### src/rtl/branch_resolve_unit_pkg.sv
// Shared definitions for the branch resolve unit: default sizes and the checkpoint entry record.
// The predicted target lives beside the record so its width can follow the TW parameter.
package branch_resolve_unit_pkg;

    localparam int BRU_DEPTH = 2;
    localparam int BRU_IW    = 6;
    localparam int BRU_TW    = 32;

    typedef logic [BRU_IW-1:0] rob_indx_t;

    typedef struct packed {
        logic      valid;
        rob_indx_t indx;
        logic      pred_taken;
        logic      resolved;
    } brch_entry_t;

endpackage

### src/rtl/branch_resolve_unit_brch_match.sv
// Combinational lookup of a resolved ROB index against all live, unresolved checkpoints.
// Returns the lowest matching slot; ROB indices are unique among outstanding branches.
module brch_match
    import branch_resolve_unit_pkg::*;
#(
    parameter int DEPTH = BRU_DEPTH,
    parameter int PW    = 1
) (
    input  brch_entry_t     entries_i [DEPTH],
    input  rob_indx_t       ex_indx_i,
    output logic            hit_o,
    output logic [PW-1:0]   slot_o
);

    logic            hit_s;
    logic [PW-1:0]   slot_s;
    logic            m_s;

    // priority search, descending so the lowest matching slot wins
    always_comb begin
        hit_s  = 1'b0;
        slot_s = '0;
        m_s    = 1'b0;
        for (int i = DEPTH - 1; i >= 0; i--) begin
            m_s    = entries_i[i].valid && !entries_i[i].resolved &&
                     (entries_i[i].indx == ex_indx_i);
            hit_s  = hit_s | m_s;
            slot_s = m_s ? PW'(i) : slot_s;
        end
    end

    assign hit_o  = hit_s;
    assign slot_o = slot_s;

endmodule

### src/rtl/branch_resolve_unit.sv
// Branch checkpoint table: tracks in-flight branches in age order, flags mispredictions
// with a redirect, squashes younger checkpoints, and reports in-order branch commits.
module branch_resolve_unit
    import branch_resolve_unit_pkg::*;
#(
    parameter int DEPTH = BRU_DEPTH,
    parameter int TW    = BRU_TW
) (
    input  logic          clk,
    input  logic          rst,
    input  logic          brch_alloc,
    input  logic [5:0]    brch_alloc_indx,
    input  logic          pred_taken,
    input  logic [TW-1:0] pred_target,
    input  logic          ex_valid,
    input  logic [5:0]    ex_indx,
    input  logic          ex_taken,
    input  logic [TW-1:0] ex_target,
    input  logic          rob_head_valid,
    input  logic [5:0]    rob_head_indx,
    output logic          brch_full,
    output logic          mis_pred,
    output logic [5:0]    brch_mis_indx,
    output logic [TW-1:0] redirect_pc,
    output logic          cmt_brch,
    output logic [5:0]    cmt_brch_indx
);

    localparam int PW = (DEPTH > 1) ? $clog2(DEPTH) : 1;
    localparam int CW = $clog2(DEPTH + 1);

    brch_entry_t   ent_q [DEPTH];
    brch_entry_t   ent_d [DEPTH];
    logic [TW-1:0] tgt_q [DEPTH];
    logic [TW-1:0] tgt_d [DEPTH];
    logic [PW-1:0] head_q, head_d, tail_q, tail_d;
    logic [CW-1:0] count_q, count_d;

    logic          mis_pred_q, mis_pred_d;
    logic [5:0]    brch_mis_indx_q, brch_mis_indx_d;
    logic [TW-1:0] redirect_pc_q, redirect_pc_d;
    logic          cmt_brch_q, cmt_brch_d;
    logic [5:0]    cmt_brch_indx_q, cmt_brch_indx_d;

    logic          hit_s;
    logic [PW-1:0] slot_s;
    logic [PW-1:0] slot_off_s;
    logic          full_s, mispred_s, commit_s, alloc_s;

    brch_match #(.DEPTH(DEPTH), .PW(PW)) u_match (
        .entries_i (ent_q),
        .ex_indx_i (ex_indx),
        .hit_o     (hit_s),
        .slot_o    (slot_s)
    );

    // next-state: resolve, squash, commit and allocate, in that order of precedence
    always_comb begin
        ent_d           = ent_q;
        tgt_d           = tgt_q;
        head_d          = head_q;
        tail_d          = tail_q;
        count_d         = count_q;
        full_s          = (count_q == CW'(DEPTH));
        slot_off_s      = slot_s - head_q;
        mispred_s       = ex_valid && hit_s &&
                          ((ex_taken != ent_q[slot_s].pred_taken) ||
                           (ex_taken && (ex_target != tgt_q[slot_s])));
        commit_s        = ent_q[head_q].valid && ent_q[head_q].resolved &&
                          rob_head_valid && (rob_head_indx == ent_q[head_q].indx);
        // a commit frees the head slot this cycle, so a full table can still take one
        alloc_s         = brch_alloc && !mispred_s && (!full_s || commit_s);

        mis_pred_d      = mispred_s;
        brch_mis_indx_d = mispred_s ? ex_indx : brch_mis_indx_q;
        redirect_pc_d   = mispred_s ? ex_target : redirect_pc_q;
        cmt_brch_d      = commit_s;
        cmt_brch_indx_d = commit_s ? ent_q[head_q].indx : cmt_brch_indx_q;

        if (ex_valid && hit_s) begin
            ent_d[slot_s].resolved = 1'b1;
        end else begin
            ent_d[slot_s].resolved = ent_q[slot_s].resolved;
        end

        if (mispred_s) begin
            for (int i = 0; i < DEPTH; i++) begin
                if ((PW'(i) - head_q) > slot_off_s) begin
                    ent_d[i].valid = 1'b0;
                end else begin
                    ent_d[i].valid = ent_q[i].valid;
                end
            end
            tail_d  = slot_s + PW'(1);
            count_d = CW'(slot_off_s) + CW'(1) - CW'(commit_s);
        end else begin
            tail_d  = tail_q + PW'(alloc_s);
            count_d = count_q + CW'(alloc_s) - CW'(commit_s);
        end

        if (commit_s) begin
            ent_d[head_q].valid = 1'b0;
            head_d              = head_q + PW'(1);
        end else begin
            head_d = head_q;
        end

        if (alloc_s) begin
            ent_d[tail_q] = '{valid: 1'b1, indx: brch_alloc_indx,
                              pred_taken: pred_taken, resolved: 1'b0};
            tgt_d[tail_q] = pred_target;
        end else begin
            tgt_d[tail_q] = tgt_q[tail_q];
        end
    end

    // state and output registers with synchronous reset
    always_ff @(posedge clk) begin
        if (rst) begin
            for (int i = 0; i < DEPTH; i++) begin
                ent_q[i] <= '0;
                tgt_q[i] <= '0;
            end
            head_q          <= '0;
            tail_q          <= '0;
            count_q         <= '0;
            mis_pred_q      <= 1'b0;
            brch_mis_indx_q <= 6'd0;
            redirect_pc_q   <= '0;
            cmt_brch_q      <= 1'b0;
            cmt_brch_indx_q <= 6'd0;
        end else begin
            ent_q           <= ent_d;
            tgt_q           <= tgt_d;
            head_q          <= head_d;
            tail_q          <= tail_d;
            count_q         <= count_d;
            mis_pred_q      <= mis_pred_d;
            brch_mis_indx_q <= brch_mis_indx_d;
            redirect_pc_q   <= redirect_pc_d;
            cmt_brch_q      <= cmt_brch_d;
            cmt_brch_indx_q <= cmt_brch_indx_d;
        end
    end

    assign brch_full     = (count_q == CW'(DEPTH));
    assign mis_pred      = mis_pred_q;
    assign brch_mis_indx = brch_mis_indx_q;
    assign redirect_pc   = redirect_pc_q;
    assign cmt_brch      = cmt_brch_q;
    assign cmt_brch_indx = cmt_brch_indx_q;

endmodule

### config.mk
export PLATFORM = asap7
export DESIGN_NAME = branch_resolve_unit
export DESIGN_NICKNAME = d
export VERILOG_FILES = /design/src/rtl/branch_resolve_unit_pkg.sv /design/src/rtl/branch_resolve_unit_brch_match.sv /design/src/rtl/branch_resolve_unit.sv
export SDC_FILE = /design/constraint.sdc
export NUM_CORES = 1
export LEC_CHECK = 0
export BUFFER_PORTS_ARGS = -buffer_cell BUFx2_ASAP7_75t_R
export CELL_PAD_IN_SITES_DETAIL_PLACEMENT = 0
export CELL_PAD_IN_SITES_GLOBAL_PLACEMENT = 1
export CORE_MARGIN = 1.2
export CORE_UTILIZATION = 31
export CORNER = TC
export CTS_CLUSTER_DIAMETER = 25
export DETAILED_ROUTE_END_ITERATION = 6
export HOLD_SLACK_MARGIN = 10.0
export PLACE_DENSITY = 0.65
export SLEW_MARGIN = 10
export SYNTH_ARGS = -nofsm -noshare
export SYNTH_HDL_FRONTEND = slang
export SYNTH_SLANG_ARGS = --single-unit
### constraint.sdc
# times in ps, capacitances in fF
create_clock -name clk -period 620 [get_ports clk]
set_clock_uncertainty 20 [all_clocks]
set_input_delay 186 -clock clk [delete_from_list [all_inputs] [get_ports clk]]
set_output_delay 186 -clock clk [all_outputs]
set_load 10 [all_outputs]
* Word level (Yosys, flattened, before mapping)
Index checks and enable logic that the tools add are counted.
Cells by class: reductions and logical operators 21, equal/unequal tests 6, mux-type cells 38, bitwise logic cells 4, multipliers 0, divide/modulo/power cells 0, $lt $le $gt $ge 8, shift operators 0, add/subtract/negate cells 10
Operators by type and width (number):
- $mux W32 | 7
- $bwmux W64 | 2
- $bwmux W18 | 4
- $mux W64 | 1
- $mux W18 | 3
- $mux W9 | 5
- $demux W32 S1 | 1
- $ne A32 B32 Y1 | 1
- $demux W9 S1 | 3
- $eq A6 B6 Y1 | 3
- $logic_and A1 B1 Y1 | 15
- $mux W1 | 8
- $mux W2 | 4
- $ge A2 B2 Y1 const B | 3
- $lt A2 B1 Y1 const B | 3
- $not A1 Y2 | 3
- $logic_not A1 Y1 | 4
- $sub A2 B1 Y2 | 2
- $add A1 B1 Y1 const B | 2
- $add A1 B1 Y2 const B | 1
- $add A2 B1 Y2 | 1
- $eq A2 B2 Y1 const B | 1
- $gt A1 B1 Y1 | 2
- $logic_or A1 B1 Y1 | 2
- 5 further kinds | 6
Word-level totals: input bits 89, RAM bits 0, bits in read-only memories 0, output and inout port bits 47, flip-flop bits (word level) 132, word-level logic and storage cells 105, memories 0, latch bits 0

* Logic depth before layout (Yosys ltp)
Gate-level depths: netlist (run 1).
depth in word-level cells 19, depth in mapped cells 14, gate-level depth less buffers 10

* Cells and area by module
Synthesis (run 1) repeated with hierarchy kept, for this count alone.
Unflattened totals: cells, all modules 866, area total of the unflattened synthesis 107.994 um2
Modules (own cells, without submodules):
- branch_resolve_unit | area an instance 105.282 um2, times used 1, seq. area each 38.491 um2, cells each 845
- brch_match | area an instance 2.712 um2, times used 1, seq. area each 0.000 um2, cells each 21

* Worst setup path after synthesis (run 1)
Ideal clock, no wire load.
path kind input to register, from input ex_indx[5], to register ent_q[10] (netlist bit), required time 582.1 ps, stages 13, setup slack -5.8 ps, arrival 587.8 ps, path buffers 3, setup time 17.9 ps, cells stage by stage XNOR2x1 -> OR5x1 -> NOR2x1 -> BUFx2 -> AO21x1 -> AO21x1 -> AND5x1 -> AND5x1 -> AND4x1 -> BUFx6f -> BUFx2 -> OA211x2 -> OA21x2
Between the ends: longest elaborated chain between the ends 16, elaborated cells between the ends (all ways) 31, classes of those cells 4 x eq/ne; 16 x mux; 2 x bitwise; 9 x reduce/logical
RTL lines:
- from (decl) | RTL line branch_resolve_unit.sv:16 | input logic [5:0] ex_indx,
- $eq A6 B6 Y1 | RTL line branch_resolve_unit_brch_match.sv:26 | (entries_i[i].indx == ex_indx_i);
- $logic_and A1 B1 Y1 | RTL line branch_resolve_unit_brch_match.sv:25 | m_s = entries_i[i].valid && !entries_i[i].resolved &&
- $mux W1 (2 in a row) | RTL line branch_resolve_unit_brch_match.sv:28 | slot_s = m_s ? PW'(i) : slot_s;
- $not A1 Y2 (implied by the code)
- $mux W32 (implied by the code) (3 in a row) | RTL line branch_resolve_unit.sv:68 | (ex_taken && (ex_target != tgt_q[slot_s])));
- $ne A32 B32 Y1 | RTL line branch_resolve_unit.sv:68
- $logic_and A1 B1 Y1 | RTL line branch_resolve_unit.sv:68
- $logic_or A1 B1 Y1 | RTL line branch_resolve_unit.sv:67 | ((ex_taken != ent_q[slot_s].pred_taken) ||
- $logic_and A1 B1 Y1 | RTL line branch_resolve_unit.sv:66 | mispred_s = ex_valid && hit_s &&
- $logic_not A1 Y1 | RTL line branch_resolve_unit.sv:72 | alloc_s = brch_alloc && !mispred_s && (!full_s || commit_s);
- $logic_and A1 B1 Y1 (2 in a row) | RTL line branch_resolve_unit.sv:72
- $mux W18 (*) | RTL line branch_resolve_unit.sv:108 | if (alloc_s) begin
- to (signal assigned) | RTL line branch_resolve_unit.sv:133 | ent_q <= ent_d;
- to (decl) | RTL line branch_resolve_unit.sv:32 | brch_entry_t ent_q [DEPTH];
Every way passes the cells marked *; elsewhere a longest branch is shown, timed or not. The select of a mux whose other input is x is not followed. A chain may end at the register's enable or synchronous reset.

* Worst setup path in the final report (run 1)
from input ex_indx[5], to register tgt_q[26] (netlist bit)
Between the ends: longest elaborated chain between the ends 16, elaborated cells between the ends (all ways) 24, classes of those cells 4 x eq/ne; 9 x mux; 2 x bitwise; 9 x reduce/logical
RTL lines:
- $eq A6 B6 Y1 | RTL line branch_resolve_unit_brch_match.sv:26
- $logic_and A1 B1 Y1 | RTL line branch_resolve_unit_brch_match.sv:25
- $mux W1 (2 in a row) | RTL line branch_resolve_unit_brch_match.sv:28
- $not A1 Y2 (implied by the code) | RTL line branch_resolve_unit.sv:67, branch_resolve_unit.sv:68
- $mux W32 (implied by the code) (3 in a row) | RTL line branch_resolve_unit.sv:68
- $ne A32 B32 Y1 | RTL line branch_resolve_unit.sv:68
- $logic_and A1 B1 Y1 | RTL line branch_resolve_unit.sv:68
- $logic_or A1 B1 Y1 | RTL line branch_resolve_unit.sv:67
- $logic_and A1 B1 Y1 (*) | RTL line branch_resolve_unit.sv:66
- $logic_not A1 Y1 (*) | RTL line branch_resolve_unit.sv:72
- $logic_and A1 B1 Y1 (*) (2 in a row) | RTL line branch_resolve_unit.sv:72
- $mux W64 (*) | RTL line branch_resolve_unit.sv:108
- to (signal assigned) | RTL line branch_resolve_unit.sv:134 | tgt_q <= tgt_d;
- to (decl) | RTL line branch_resolve_unit.sv:34 | logic [TW-1:0] tgt_q [DEPTH];
Marks and branches as above.

==> out/metrics.cfg, run 1 <==
[synthesis]
post_synth_num_cell_types = 36
post-synth-top-area-fraction_pct = 31.9
netlist_instances = 983
cell_taking_the_most_area_after_synthesis = DFFHQNx1_ASAP7_75t_R
synthArstFlopShare_pct = 0
synth_area_um2 = 121
synth_warnings = 1
postSynthNetCount = 1072
dominantRegCellSynth = DFFHQNx1_ASAP7_75t_R
number_of_storage_elements_in_the_synthesis_netlist = 132
synth.yosys.seq_area_share_pct = 31.9
syn_area_per_cell_um2 = 0.123
synth_top_cells_by_area = DFFHQNx1_ASAP7_75t_R, OA211x2_ASAP7_75t_R, AO21x1_ASAP7_75t_R, NOR2x1_ASAP7_75t_R, AND2x2_ASAP7_75t_R

[sta]
finalSetupViolCount = 0
final_hold_viol_count = 0
min_period_over_period_pct = 98.1
slew_violations = 0
rsz0062_at_grt = no
period_minus_slack_ps = 608
fmax_mhz = 1640
relSlewSlack_pct = 13.3
worstMarginPinSlew_ps = 278

[place]
hpwl_after_dpl_um = 2600
port_buffers = 135
gp_routability_congestion = 0.571
post-place-cells = 1267

[floorplan]
floorplan.initialDensity_pct = 31.6
dieHeight_um = 22.1
boundaryPins = 136
floorplan.die.width_um = 22.1
rows = 72
coreArea_um2 = 382
die-area_um2 = 489

[clocking]
clk_pin_slew_ps = 16
cts_buffers = 17
cts.hold.buffers_added = 0
post-cts-setup-buffers = 0
clock_tree_from_tritoncts = built
clock_sinks = 132
clock_root_buffer = BUFx4_ASAP7_75t_R
worst_skew_pair.late_latency_ps = 87
clock_tree.buffer_depth = 2
htree_num_levels = 4
post_cts_resize_count = 0

[drt]
detail_route.iter0.violations = 231
vias_per_cell = 7.43
drt_drc_violations_left = 0
firstDrtPassIters = 5
antenna_violating_nets_post_route = 0
detail_route.wirelength.m2_um = 1580
postRouteWirelength_um = 3430
dr_wl_m4_um = 277
routed_wl_per_cell_um = 2.64
m3WireLength_um = 1470
vias = 9653

[grt]
first_pass_grt_wire_length_um = 4980
m2_usage_pct = 21.5
grt_max_degree = 79
grtUsagem3_pct = 14.8
global_route.overflow_total = 0
top_usage_layer = M2
globalRouteTotalUtil_pct = 8.29
global_route.usage.m4_pct = 2.27
vias_in_the_first_global_route = 8561

[pwr]
swShare_pct = 26.5
vdd_drop_max_mv = 1.96
power.static_leakage_uw = 0.147
power_frac_seq_pct = 40.3
cell_internal_pwr_uw = 508
clock_power_share_pct = 43.5
fin_total_pwr_uw = 691
power.share.combinational_pct = 16.2
power-per-cell-area_nw_per_um2 = 4820
power.switching_uw = 183

[setup_path]
critical_path_required_ps = 667
rrSetupSlack_ps = 67
worst-path-max-fanout = 18
worst-r2r-cell-count = 13
r2r_start = ent_q[2]$_SDFFE_PP0P_
cp_data_arrival_time_ps = 655
start_kind = input port
regToRegEndpoint = tgt_q[26]$_SDFFE_PP0P_
nature_of_the_critical_path_endpoint = flop
critPathKind = input port to flop

[min_path]
hold_path_class = flop to flop
end_point_of_the_worst_hold_path = ent_q[14]$_SDFFE_PP0P_
hold_path_startpoint = ent_q[14]$_SDFFE_PP0P_
worstHoldPathCells = 1

[layout]
postLayoutCoreUtil_pct = 37.5
flow.area_growth_from_synthesis_pct = 19.0
antenna_cells_inserted = 0
final_cells = 1299
fill_cell_count = 1939
design.final.nets = 1231
share_of_post_route_cells_with_drive_strength_above_1_pct = 46.4

[outcome]
run_status = finished clean

[flow_run]
drv_cap = 0

## area by class of cell
class,instances,area [µm²],area share (%)
Inverter,75,3.30,2.30
Tap cell,144,4.20,2.93
Sequential cell,132,38.5,26.8
Clock inverter,9,1.12,0.782
Multi-Input combinational cell,696,72.3,50.4
Timing Repair Buffer,220,19.0,13.2
Clock buffer,23,5.07,3.54
## sequential cells by signal, summed over array words and instances (netlist names)
signal and count:
mis_pred 1, head_q 1, count_q 2, cmt_brch 1, brch_mis_indx 6, cmt_brch_indx 6
tgt_q 64, tail_q 1, ent_q 18, redirect_pc 32
## kinds of logic after synthesis
group,Yosys count,synth area share (%)
buf+inv,155,8.11
xor+xnor,36,4.86
compound gates,298,27.3
simple gates,362,27.8
flops,132,31.9
## routing by layer
layer,share of wire [%],up-vias
M2,46,5307
M4,8.1,88
M3,43,518
M6,0,0
M1,-,3740
M5,3.1,0
M7,0,-
## worst max-delay path: stages
cell and delay [ps]:
BUFx2_ASAP7_75t_R 22, XNOR2x1_ASAP7_75t_R 23, OR5x1_ASAP7_75t_R 53, NOR2x1_ASAP7_75t_R 29
NAND2x1_ASAP7_75t_R 24, BUFx3_ASAP7_75t_R 40, AOI221x1_ASAP7_75t_R 23, AND5x1_ASAP7_75t_R 47
AND5x1_ASAP7_75t_R 50, BUFx3_ASAP7_75t_R 22, AND5x2_ASAP7_75t_R 49, BUFx6f_ASAP7_75t_R 32
OA21x2_ASAP7_75t_R 27, AO21x1_ASAP7_75t_R 15
## metrics by stage
step / cell area [µm²] / setup TNS [ps] / setup WS [ps] / hold slack, ps
3_5_place_dp: 137 / -7285 / -64.8 / 45.8
6_report: 143 / 0 / 11.9 / 47.1
4_1_cts: 143 / 0 / 20.6 / 45.9
2_1_floorplan: 121 / 0 / 0.123 / 40.7
5_1_grt: 143 / 0 / 4.14 / 49.7
3_3_place_gp: 137 / -7318 / -65.6 / 45.7
## power groups by stage
stage / Combinational, µW / Sequential (µW) / Clock [µW]
2_1_floorplan: 84.1 / 285 / 0
3_3_place_gp: 112 / 287 / 0
3_5_place_dp: 112 / 287 / 0
4_1_cts: 113 / 279 / 303
5_1_grt: 117 / 279 / 312
6_report: 112 / 278 / 301
## synthesized netlist by cell type, types with 16 or more instances
master and number:
AND2x2_ASAP7_75t_R 70, AND3x1_ASAP7_75t_R 30, AND4x1_ASAP7_75t_R 16, AO21x1_ASAP7_75t_R 106, BUFx2_ASAP7_75t_R 62, DFFHQNx1_ASAP7_75t_R 132
INVx1_ASAP7_75t_R 75, NAND2x1_ASAP7_75t_R 35, NOR2x1_ASAP7_75t_R 88, OA211x2_ASAP7_75t_R 88, OA21x2_ASAP7_75t_R 53, OR2x2_ASAP7_75t_R 27
OR3x1_ASAP7_75t_R 60, XNOR2x2_ASAP7_75t_R 21
## worst max path at each step
stage / start / end / slack, ps / depth (start not counted)
floorplan: ex_indx[5] / brch_mis_indx[5]$_SDFFE_PP0P_ / 0.1 / 12
global placement: ex_indx[5] / ent_q[6]$_SDFFE_PP0P_ / -66 / 14
detailed placement: ex_indx[5] / ent_q[6]$_SDFFE_PP0P_ / -65 / 14
CTS: ex_indx[5] / redirect_pc[10]$_SDFFE_PP0P_ / 21 / 13
global route: ex_indx[5] / tgt_q[5]$_SDFFE_PP0P_ / 4 / 14
finish: ex_indx[5] / tgt_q[26]$_SDFFE_PP0P_ / 12 / 14
## layout by cell type (no fill, tap or decap), types with 5 or more instances in the layout
master	synthesis	routed
BUFx2_ASAP7_75t_R	62	135
DFFHQNx1_ASAP7_75t_R	132	132
AO21x1_ASAP7_75t_R	106	106
NOR2x1_ASAP7_75t_R	88	88
OA211x2_ASAP7_75t_R	88	88
INVx1_ASAP7_75t_R	75	74
AND2x2_ASAP7_75t_R	70	70
OR3x1_ASAP7_75t_R	60	60
BUFx3_ASAP7_75t_R	11	59
OA21x2_ASAP7_75t_R	53	53
NAND2x1_ASAP7_75t_R	35	35
AND3x1_ASAP7_75t_R	30	30
OR2x2_ASAP7_75t_R	27	27
BUFx6f_ASAP7_75t_R	7	25
XNOR2x2_ASAP7_75t_R	21	21
BUFx10_ASAP7_75t_R	0	19
AND4x1_ASAP7_75t_R	16	16
AO22x1_ASAP7_75t_R	11	11
AO211x2_ASAP7_75t_R	10	10
OR4x1_ASAP7_75t_R	10	10
AOI21x1_ASAP7_75t_R	9	9
XOR2x2_ASAP7_75t_R	9	9
OR5x1_ASAP7_75t_R	8	8
AOI211x1_ASAP7_75t_R	8	8
NOR3x1_ASAP7_75t_R	8	8
XNOR2x1_ASAP7_75t_R	6	6
OAI21x1_ASAP7_75t_R	5	5
AND5x1_ASAP7_75t_R	5	5
Power figures use the tool's default switching activity.
==> inputs of run 2 (changes only) <==
Settings changed: CORE_MARGIN 1.2 to not set, CORE_UTILIZATION 31 to 30, PLACE_DENSITY 0.65 to 0.61.
Clock period 620 ps to 710 ps, I/O delays scaled along.
==> run 2 against run 1 <==
Die area shrank 0.67%. Cell area is 1.3% lower. Sequential power shrank 13%. Wire length shrank 0.85%. Global-route usage increased by 0.14 points.
==> out/metrics.cfg, run 2 (synthesized netlist as in run 1, its figures left out) <==
[clocking]
htree_num_levels = 4  ; unchanged
clock_tree_from_tritoncts = built  ; unchanged
clock_root_buffer = BUFx4_ASAP7_75t_R  ; unchanged
worst_skew_pair.late_latency_ps = 88  ; was 87 ps
cts.hold.buffers_added = 0  ; unchanged
clk_pin_slew_ps = 17  ; was 16 ps
post_cts_resize_count = 0  ; unchanged
cts_buffers = 17  ; unchanged
clock_sinks = 132  ; unchanged
clock_tree.buffer_depth = 2  ; unchanged
post-cts-setup-buffers = 0  ; unchanged

[layout]
postLayoutCoreUtil_pct = 35.9  ; was 37.5%
antenna_cells_inserted = 0  ; unchanged
mostFrequentLayoutCells = BUFx2_ASAP7_75t_R, DFFHQNx1_ASAP7_75t_R, AO21x1_ASAP7_75t_R  ; unchanged
design.final.nets = 1204  ; was 1231
mostFrequentLayoutCell = BUFx2_ASAP7_75t_R  ; unchanged
largest_register = tgt_q  ; unchanged
largest_register_ffs = 64  ; unchanged
fill_cell_count = 1959  ; was 1939
share_of_post_route_cells_with_drive_strength_above_1_pct = 45.1  ; was 46.4%
flow.area_growth_from_synthesis_pct = 17.4  ; was 19.0%

[grt]
first_pass_grt_wire_length_um = 4970  ; was 4980 µm
global_route.overflow_total = 0  ; unchanged
grt_max_degree = 62  ; was 79
vias_in_the_first_global_route = 8499  ; was 8561
globalRouteTotalUtil_pct = 8.43  ; was 8.29%

[setup_path]
timing.critical_path.max_delay_family = simple AND/OR/NAND/NOR gates  ; unchanged
cpMaxStageDelayCell = OR5x1_ASAP7_75t_R  ; unchanged
r2r_start = ent_q[11]$_SDFFE_PP0P_  ; was ent_q[2]$_SDFFE_PP0P_
nature_of_the_critical_path_endpoint = flop  ; unchanged
worst-path-max-fanout = 13  ; was 18
cp-startpoint = ex_indx[0]  ; was ex_indx[5]
cp_data_arrival_time_ps = 672  ; was 655 ps
regToRegEndpoint = tgt_q[35]$_SDFFE_PP0P_  ; was tgt_q[26]$_SDFFE_PP0P_
rrSetupSlack_ps = 171  ; was 67 ps
cp_slowest_stage_delay_ps = 53  ; about the same
worst-r2r-cell-count = 13  ; unchanged
critical_path_required_ps = 765  ; was 667 ps
start_kind = input port  ; unchanged
worstPathCellList = BUFx2 -> XNOR2x1 -> OR5x1 -> OR2x2 -> BUFx6f -> AO22x1 -> NAND2x1 -> AND5x1 -> AND5x1 -> AND4x1 -> BUFx6f -> OAI21x1 -> BUFx3 -> AO21x1  ; was BUFx2 -> XNOR2x1 -> OR5x1 -> NOR2x1 -> NAND2x1 -> BUFx3 -> AOI221x1 -> AND5x1 -> AND5x1 -> BUFx3 -> AND5x2 -> BUFx6f -> OA21x2 -> AO21x1
critPathKind = input port to flop  ; unchanged
timing.critical_path.buf_inv = 4  ; unchanged

[drt]
detail_route.wirelength.m2_um = 1620  ; was 1580 µm
firstDrtPassIters = 4  ; was 5
dr_wl_m4_um = 259  ; was 277 µm
antenna_violating_nets_post_route = 0  ; unchanged
postRouteWirelength_um = 3400  ; was 3430 µm
m3WireLength_um = 1430  ; was 1470 µm
routed_wl_per_cell_um = 2.67  ; was 2.64 µm
vias_per_cell = 7.51  ; was 7.43
drt_drc_violations_left = 0  ; unchanged
detail_route.iter0.violations = 172  ; was 231
vias = 9570  ; was 9653

[floorplan]
boundaryPins = 136  ; unchanged
rows = 73  ; was 72
floorplan.die.width_um = 22.0  ; was 22.1 µm
dieHeight_um = 22.0  ; was 22.1 µm
floorplan.initialDensity_pct = 30.6  ; was 31.6%
coreArea_um2 = 394  ; was 382 µm²
die-area_um2 = 486  ; was 489 µm²

[sta]
slew_violations = 0  ; unchanged
whs_ps = 48.7  ; was 47.1 ps
finalSetupViolCount = 0  ; unchanged
min_period_over_period_pct = 87.0
timing.setup.tns_ps = 0  ; unchanged
worstMarginPinSlew_ps = 250  ; was 278 ps
period_minus_slack_ps = 618
final_hold_viol_count = 0  ; unchanged
rsz0062_at_grt = no  ; unchanged
relSlewSlack_pct = 21.9  ; was 13.3%
fmax_mhz = 1620

[min_path]
worstHoldPathCells = 1  ; unchanged
hold_path_class = flop to flop  ; unchanged
hold_path_startpoint = ent_q[14]$_SDFFE_PP0P_  ; unchanged
end_point_of_the_worst_hold_path = ent_q[14]$_SDFFE_PP0P_  ; unchanged

[place]
port_buffers = 135  ; unchanged
gp_routability_congestion = 0.593  ; was 0.571
hpwl_after_dpl_um = 2600  ; about the same

[flow_run]
drv_cap = 0  ; unchanged

[pwr]
vdd_drop_max_mv = 1.56  ; was 1.96 mV
power.static_leakage_uw = 0.142  ; was 0.147 µW
power-per-cell-area_nw_per_um2 = 4340  ; was 4820 nW/µm²

[outcome]
run_status = finished clean  ; unchanged

## run 2: cell types whose count changed in the layout (fill, tap and decap cells not counted), sizes merged
| cell | delta |
|---|---|
| CKINVDC | +2 |
| BUF | -28 |
| INV | -1 |
## run 2: metrics by stage
step / setup WS (ps) / total power (µW) / instances / area, µm²
3_5_place_dp: 12.9 / 345 / 1242 / 135
4_1_cts: 103 / 617 / 1274 / 142
5_1_grt: 87.8 / 630 / 1274 / 142
2_1_floorplan: 57.2 / 322 / 983 / 121
3_3_place_gp: 13.3 / 345 / 1242 / 135
6_report: 92.4 / 614 / 1274 / 142
## run 2: cell type report
| type | instances | area, µm² | share of cell area, % |
|---|---|---|---|
| clock inverter | 10 | 1.75 | 1.24 |
| inverter | 75 | 3.30 | 2.33 |
| timing repair buffer | 193 | 16.2 | 11.5 |
| tap | 146 | 4.26 | 3.01 |
| clock buffer | 22 | 5.23 | 3.70 |
| multi-input combinational | 696 | 72.3 | 51.1 |
| sequential | 132 | 38.5 | 27.2 |
## run 2: layer usage
layer / up-vias / GRT usage [%] / part of all wire (%)
M5: 0 / 2.04 / 2.5
M2: 5293 / 22.1 / 48
M7: - / 0 / 0
M1: 3687 / - / -
M3: 502 / 14.7 / 42
M6: 0 / 0 / 0
M4: 88 / 2.55 / 7.6
## run 2: how the worst max path moves through the flow
| stage | end | slack, ps | depth (start not counted) |
|---|---|---|---|
| after CTS | tgt_q[35]$_SDFFE_PP0P_ | 103 | 14 |
| final | tgt_q[35]$_SDFFE_PP0P_ | 92 | 14 |
| after floorplan | ent_q[10]$_SDFFE_PP0P_ | 57 | 13 |
| after global placement | ent_q[15]$_SDFFE_PP0P_ | 13 | 14 |
| after detailed placement | ent_q[15]$_SDFFE_PP0P_ | 13 | 14 |
| after global routing | tgt_q[36]$_SDFFE_PP0P_ | 88 | 15 |
## run 2: power breakdown
group,leakage [µW],switching (µW),internal (µW)
logic,0.103,45.1,49.0
clock network,0.00946,109,167
registers,0.0292,9.79,234
total,0.142,164,449
